--- src/rtl/ram_arbiter.sv ---
// ram_arbiter: two-port (A read-only, B read/write) arbiter in front of a single-port synchronous RAM.
//
// Parameters: WIDTH (data width), ADDR (address width), LOCK_MAX (max consecutive locked B grants).
// Ports:
//   CLK, RESET_N                      clock, asynchronous active-low reset
//   A_REQ, A_ADDR                     requester A (instruction fetch, read only)
//   A_GNT, A_VALID, A_Q               A grant (comb), response strobe, read data
//   B_REQ, B_WREN, B_ADDR, B_DATA,    requester B (load/store)
//   B_LOCK                            B lock request (ignored unless RAM_ARB_LOCK_EN)
//   B_GNT, B_VALID, B_Q               B grant (comb), response strobe, read data / write ack data
//   RAM_ADDRESS, RAM_DATA, RAM_WREN   RAM inputs, registered by the RAM on CLK
//   RAM_Q                             RAM read data, valid the cycle after the access
// Build option: define RAM_ARB_LOCK_EN to compile in the B lock FSM; otherwise pure round-robin.
module ram_arbiter #(
    parameter int WIDTH    = 16,
    parameter int ADDR     = 8,
    parameter int LOCK_MAX = 8
) (
    input  logic             CLK,
    input  logic             RESET_N,
    input  logic             A_REQ,
    input  logic [ADDR-1:0]  A_ADDR,
    output logic             A_GNT,
    output logic             A_VALID,
    output logic [WIDTH-1:0] A_Q,
    input  logic             B_REQ,
    input  logic             B_WREN,
    input  logic [ADDR-1:0]  B_ADDR,
    input  logic [WIDTH-1:0] B_DATA,
    input  logic             B_LOCK,
    output logic             B_GNT,
    output logic             B_VALID,
    output logic [WIDTH-1:0] B_Q,
    output logic [ADDR-1:0]  RAM_ADDRESS,
    output logic [WIDTH-1:0] RAM_DATA,
    output logic             RAM_WREN,
    input  logic [WIDTH-1:0] RAM_Q
);

    logic             locked;
    logic             a_gnt;
    logic             b_gnt;
    logic             last_b_q, last_b_d;
    logic [ADDR-1:0]  addr_q, addr_d;
    logic [WIDTH-1:0] data_q, data_d;
    logic             a_own_q, a_own_d;
    logic             b_own_q, b_own_d;
    logic             b_wr_q, b_wr_d;
    logic [WIDTH-1:0] wdata_q, wdata_d;
    logic [WIDTH-1:0] a_q_q, a_q_d;
    logic [WIDTH-1:0] b_q_q, b_q_d;

    // Grants are gated by RESET_N so they drop the instant reset asserts.
    // last_b_q set means B was served most recently, so A wins a contested cycle.
    always_comb begin
        a_gnt       = RESET_N & A_REQ & ~locked & (~B_REQ | last_b_q);
        b_gnt       = RESET_N & B_REQ & (locked | ~A_REQ | ~last_b_q);
        A_GNT       = a_gnt;
        B_GNT       = b_gnt;
        RAM_ADDRESS = a_gnt ? A_ADDR : (b_gnt ? B_ADDR : addr_q);
        RAM_DATA    = b_gnt ? B_DATA : data_q;
        RAM_WREN    = b_gnt & B_WREN;
        addr_d      = RAM_ADDRESS;
        data_d      = RAM_DATA;
        last_b_d    = b_gnt ? 1'b1 : (a_gnt ? 1'b0 : last_b_q);
        a_own_d     = a_gnt;
        b_own_d     = b_gnt;
        b_wr_d      = b_gnt & B_WREN;
        wdata_d     = B_DATA;
    end

    // Responses: the owner flops mark whose access is returning this cycle.
    // A write acknowledges with the data it wrote rather than RAM_Q.
    always_comb begin
        A_VALID = a_own_q;
        B_VALID = b_own_q;
        A_Q     = a_own_q ? RAM_Q : a_q_q;
        B_Q     = b_own_q ? (b_wr_q ? wdata_q : RAM_Q) : b_q_q;
        a_q_d   = A_Q;
        b_q_d   = B_Q;
    end

    always_ff @(posedge CLK or negedge RESET_N) begin
        if (!RESET_N) begin
            last_b_q <= 1'b1;
            addr_q   <= '0;
            data_q   <= '0;
            a_own_q  <= 1'b0;
            b_own_q  <= 1'b0;
            b_wr_q   <= 1'b0;
            wdata_q  <= '0;
            a_q_q    <= '0;
            b_q_q    <= '0;
        end else begin
            last_b_q <= last_b_d;
            addr_q   <= addr_d;
            data_q   <= data_d;
            a_own_q  <= a_own_d;
            b_own_q  <= b_own_d;
            b_wr_q   <= b_wr_d;
            wdata_q  <= wdata_d;
            a_q_q    <= a_q_d;
            b_q_q    <= b_q_d;
        end
    end

`ifdef RAM_ARB_LOCK_EN
    typedef enum logic {UNLOCKED, LOCKED} lock_state_t;
    localparam int CW = $clog2(LOCK_MAX + 1);

    lock_state_t   lock_state_q, lock_state_d;
    logic [CW-1:0] lock_cnt_q, lock_cnt_d;

    always_ff @(posedge CLK or negedge RESET_N) begin
        if (!RESET_N) begin
            lock_state_q <= UNLOCKED;
            lock_cnt_q   <= '0;
        end else begin
            lock_state_q <= lock_state_d;
            lock_cnt_q   <= lock_cnt_d;
        end
    end

    // Only B grants move the lock. The grant that brings the count to LOCK_MAX
    // releases the lock; last-served is then B, so a waiting A wins next.
    always_comb begin
        lock_state_d = lock_state_q;
        lock_cnt_d   = lock_cnt_q;
        if (b_gnt) begin
            if (lock_state_q == UNLOCKED) begin
                if (B_LOCK && LOCK_MAX > 1) begin
                    lock_state_d = LOCKED;
                    lock_cnt_d   = CW'(1);
                end
            end else if (!B_LOCK || lock_cnt_q == CW'(LOCK_MAX - 1)) begin
                lock_state_d = UNLOCKED;
                lock_cnt_d   = '0;
            end else begin
                lock_cnt_d   = lock_cnt_q + CW'(1);
            end
        end
    end

    always_comb begin
        locked = (lock_state_q == LOCKED);
    end
`else
    logic unused_lock;

    assign locked      = 1'b0;
    assign unused_lock = B_LOCK;
`endif

endmodule

--- config.mk ---
export PLATFORM = ihp-sg13g2
export DESIGN_NAME = ram_arbiter
export DESIGN_NICKNAME = d
export VERILOG_FILES = /design/src/rtl/ram_arbiter.sv
export SDC_FILE = /design/constraint.sdc
export NUM_CORES = 1
export LEC_CHECK = 0
export ABC_AREA = 1
export BUFFER_PORTS_ARGS = -buffer_cell sg13g2_buf_2
export CORE_ASPECT_RATIO = 1.1
export CORE_MARGIN = 30
export CORE_UTILIZATION = 45
export DETAILED_ROUTE_END_ITERATION = 6
export PLACE_DENSITY = 0.74
export SYNTH_ARGS = -nofsm -noshare
export SYNTH_HDL_FRONTEND = slang
export SYNTH_SLANG_ARGS = --single-unit
export TNS_END_PERCENT = 20
--- constraint.sdc ---
create_clock -name CLK -period 1.74 [get_ports CLK]
set_input_delay 0.348 -clock CLK [delete_from_list [all_inputs] [get_ports CLK]]
set_output_delay 0.348 -clock CLK [all_outputs]
set_load 0.1 [all_outputs]
======== Word-level counts from Yosys, hierarchy flattened ========
Cells that the tools add are included.
word-level totals
  input port bits ......................... 54
  ROM bits ................................ 0
  bits in latches ......................... 0
  memory bits (writable) .................. 0
  output and inout port bits .............. 61
  memories kept ........................... 0
  flip-flop bits (word level) ............. 76
operators by class
  $mul .................................... 0
  $lt $le $gt $ge ......................... 0
  bitwise logic cells ..................... 10
  add/subtract/negate cells ............... 0
  reduce and logical (&&, ||, !) cells .... 1
  div/mod/pow operators ................... 0
  shifts and indexed selects .............. 0
  multiplexer cells ....................... 8
  eq/ne operators ......................... 0
operators with widths
  kind                number
  16-bit two-way mux  4
  8-bit two-way mux   2
  1-bit AND           5
  1-bit NOT           3
  1-bit two-way mux   2
  1-bit bitwise OR    2
  2-bit nonzero test  1

======== Logic depth before layout (Yosys ltp) ========
  word-level depth ........................ 5
  gate-level depth with buffers ........... 7

======== Worst setup path before layout ========
OpenSTA, ideal clock, no wires.
  path type ............................... input to output
  start point ............................. in RESET_N
  end point ............................... out RAM_ADDRESS[0]
  path slack .............................. -0.145 ns
  data required time ...................... 1.392 ns
  cell stages on the path ................. 5
  arrival time ............................ 1.537 ns
  path through ............................ nand2_1 -> a21oi_2 -> inv_2 -> nand3_1 -> nand2_1
between the ends
  elaborated cells on any way between the ends .. 6
  classes of those cells .................. mux (2); bitwise (4)
RTL lines
  element                  line  source
  from (decl)              20    input logic RESET_N,
  1-bit AND (2 in series)  56    a_gnt = RESET_N & A_REQ & ~locked & (~B_REQ | last_b_q);
  named net A_GNT          23    output logic A_GNT,
  8-bit two-way mux        60    RAM_ADDRESS = a_gnt ? A_ADDR : (b_gnt ? B_ADDR : addr_q);
  to (decl)                34    output logic [ADDR-1:0] RAM_ADDRESS,
The timed path passes the listed nets, and every way through them passes these cells.

======== Worst setup path in the final report ========
  start point ............................. reg last_b_q
  end point ............................... out RAM_DATA[8]
between the ends
  longest elaborated chain between the ends .. 4
RTL lines
  element                 line  source
  from (decl)             43    logic last_b_q, last_b_d;
  from (signal assigned)  95    last_b_q <= last_b_d;
  1-bit NOT               57    b_gnt = RESET_N & B_REQ & (locked | ~A_REQ | ~last_b_q);
  1-bit bitwise OR        57
  1-bit AND               57
  16-bit two-way mux      61    RAM_DATA = b_gnt ? B_DATA : data_q;
  to (decl)               35    output logic [WIDTH-1:0] RAM_DATA,
No other way between the ends.

==> results.py <==
metrics = {
    "cells_and_area": {
        "design_area_sq_um": 8010,
        "syn_to_final_growth_pct": 47.1,
        "multiInputGateArea_sq_um": 1460,
        "n_antenna_cell": 0,
        "final_cell_mix": "sg13g2_buf_2 (89), sg13g2_dfrbpq_1 (76), sg13g2_mux2_1 (32), sg13g2_inv_1 (29), sg13g2_buf_16 (27)",
        "drive_gt1_frac": 0.386,
        "fill_cells": 520,
        "final_cell_count_no_fill": 396,
        "seq_area_sq_um": 3720,
        "num-nets-final": 448,
        "layout.cells.most_common": "sg13g2_buf_2",
    },
    "place": {
        "io_buffers": 113,
        "gpl.final_weighted_congestion": 0.571,
        "dpl_cell_area_sq_um": 7580,
        "place.detailed.instances": 375,
        "post_place_setup_slack_ns": 0.143,
        "dp.final_hpwl_mm": 10.3,
    },
    "setup_path": {
        "timing.rr.start": "last_b_q",
        "crit_required_ns": 1.39,
        "crit_path_max_fanout": 8,
        "slack_of_the_worst_reg_to_reg_path_ns": 0.79,
        "path_class": "flip-flop to output port",
        "worst_setup_path_startpoint": "last_b_q",
        "worstSetupStartpointType": "flip-flop",
        "worst-endpoint-arrival_ns": 1.26,
        "worst_r2r_path_depth": 5,
        "crit_path_end_kind": "output port",
        "r2r-end": "data_q[8]",
    },
    "clock_network": {
        "cts_setup_buffers": 0,
        "post_cts.resized_instances": 0,
        "cts_tree": "done",
        "cts.reportedPaths.clkPinSlew_ns": 0.03,
        "clock_tree.root_cell": "sg13g2_buf_4",
        "tritoncts_buffers": 17,
        "cts.path.max_buffers": 2,
        "holdBufCountCts": 0,
        "clk-insertion-delay-late_ns": 0.33,
        "cts_max_level": 4,
        "tritoncts_num_sinks": 76,
    },
    "sta": {
        "fin_worst_skew_ns": 0.00298,
        "max_fanout_violation_count": 1,
        "finalHoldViolCount": 0,
        "finalCritPeriodShare": 0.922,
        "clock.fmax_mhz": 623,
        "final-max-slew-violation-count": 0,
        "timing.slew.headroom": 0.909,
        "grt_setup_unrepaired": "false",
        "layout_setup_ws_ns": 0.135,
        "period_needed_ns": 1.61,
        "timing_worst_slew_pin_value_ns": 0.228,
        "setup_violations": 0,
    },
    "global_route": {
        "grt-busiest-layer": "Metal2",
        "globalRoute.totalOverflow": 0,
        "grt.metal2_usage": 0.140,
        "grt_pass1_vias": 2407,
        "gr_util_all_layers": 0.0577,
        "grt_first_pass_wirelength_mm": 17.6,
        "metal3_track_demand_over_resource_in_global_routing": 0.0949,
        "initial_antenna_violation_count": 0,
        "groute.layer.metal4.usage": 0,
        "grt_start_max_net_pins": 17,
    },
    "pwr": {
        "power_report.internal_total_uw": 4030,
        "leakagePower_uw": 0.322,
        "swShare": 0.297,
        "vdd.ir_drop.worst_mv": 5.30,
        "power.density_cell_area_nw_per_um2": 717,
        "seq_power_share": 0.473,
        "combPwrFrac": 0.330,
        "power.clock.fraction": 0.197,
        "p_sw_uw": 1710,
    },
    "worst_hold_path": {
        "min_from": "B_DATA[15]",
        "holdCritPathClass": "input port to flip-flop",
        "hold_depth": 1,
        "timing.hold.worst_endpoint": "wdata_q[15]",
    },
    "die": {
        "placeableCoreArea_sq_um": 11800,
        "floorplan.die.height_um": 175,
        "floorplan.initialDensity": 0.461,
        "die_w_um": 165,
        "die_area_sq_um": 28900,
        "rows": 30,
        "tap_cell_count": 0,
        "num_io_pins": 115,
    },
    "run_status": {
        "violations": "max-fanout violations",
        "status": "finished, violations left",
    },
    "yosys": {
        "post_synth_top_area_cell": "sg13g2_dfrbpq_1",
        "syn-cell-area_sq_um": 5440,
        "yosys-top-cells-area": "sg13g2_dfrbpq_1 (68%), sg13g2_mux2_1 (11%), sg13g2_nand2_1 (4.4%)",
        "register_area_share_after_synthesis": 0.684,
        "mappedNetlistNets": 297,
        "post_synth_num_cell_types": 17,
        "avgSynthCellArea_sq_um": 22.4,
        "dominantRegCellSynth": "sg13g2_dfrbpq_1",
        "yosys_warnings": 1,
        "postSynthRegisterBits": 76,
        "netlist_instances": 243,
        "synth_top_cell_area_share": 0.684,
    },
    "route": {
        "viasPerCell": 5.46,
        "drcViolationCount": 0,
        "drt_wl_total_mm": 12.2,
        "number_of_drc_markers_after_the_initial_detailed_route_iteration": 110,
        "routedWlPerCell_um": 30.8,
        "ant_nets": 0,
        "drt_first_pass_iters": 4,
        "route.vias.total": 2162,
    },
    "run": {
        "drv_cap": 0,
    },
}
metrics by stage:
step | TNS [ns] | total power [uW] | utilization | hold WS [ns]
2_1_floorplan | -0.561 | 3880 | - | 0.301
3_3_place_gp | 0 | 4620 | 0.642 | 0.293
3_5_place_dp | 0 | 4650 | 0.642 | 0.297
4_1_cts | 0 | 5790 | 0.677 | 0.0971
5_1_grt | 0 | 5910 | 0.678 | 0.0780
6_report | 0 | 5740 | 0.678 | 0.114
power groups by stage:
stage	combinational (uW)	sequential [uW]	clock [uW]
finish	1900	2710	1130
global route	1970	2730	1220
detailed placement	1910	2730	0
global placement	1900	2730	0
floorplan	1150	2730	0
CTS	1920	2710	1160
how the worst max path moves through the flow:
stage,end,slack [ns],depth (start not counted)
finish,RAM_DATA[8],0.13,6
global route,RAM_ADDRESS[3],0.001,8
CTS,B_Q[6],0.02,6
detailed placement,RAM_ADDRESS[4],0.14,9
global placement,RAM_DATA[15],0.18,7
floorplan,B_Q[13],-0.03,3
cell usage after synthesis, types with 2 or more instances:
cell / n
sg13g2_buf_1: 4
sg13g2_nand2_2: 3
sg13g2_nand3_1: 16
sg13g2_mux2_1: 32
sg13g2_inv_1: 26
sg13g2_nand2_1: 33
sg13g2_dfrbpq_1: 76
sg13g2_nand2b_1: 7
sg13g2_inv_4: 2
sg13g2_buf_8: 2
sg13g2_inv_2: 2
sg13g2_a21oi_1: 17
sg13g2_buf_2: 4
sg13g2_a22oi_1: 16
per-layer routing:
metal,part of all wire,wire length [um],up-vias
Metal5,0,0,-
Metal1,-,-,1173
Metal3,0.45,5480,17
Metal2,0.55,6670,972
Metal4,0.0051,62,0
layout make-up:
type	count	share of cell area
Clock inverter	4	0.00272
Sequential cell	76	0.465
Clock buffer	17	0.0490
Inverter	30	0.0224
Multi-Input combinational cell	127	0.182
Timing Repair Buffer	142	0.278
cell families after synthesis:
group                  after synthesis  synth area share
DFF                                 76             0.684
buffers and inverters               40            0.0534
and+or+nand+nor                     61            0.0927
AOI/OAI and AO/OA                   34            0.0629
muxes                               32             0.107
state kept, by name, summed over array words and instances (netlist names):
register	cells
addr_q	8
last_b_q	1
b_q_q	16
wdata_q	16
a_q_q	16
B_VALID	1
A_VALID	1
data_q	16
b_wr_q	1
worst max-delay path: stages (launching register included):
cell and delay [ns]:
sg13g2_dfrbpq_1 0.22, sg13g2_inv_4 0.04, sg13g2_nand2_2 0.04, sg13g2_nand2_2 0.12, sg13g2_buf_2 0.17, sg13g2_mux2_1 0.21
sg13g2_buf_16 0.12
(Power assumes the default switching activity.)
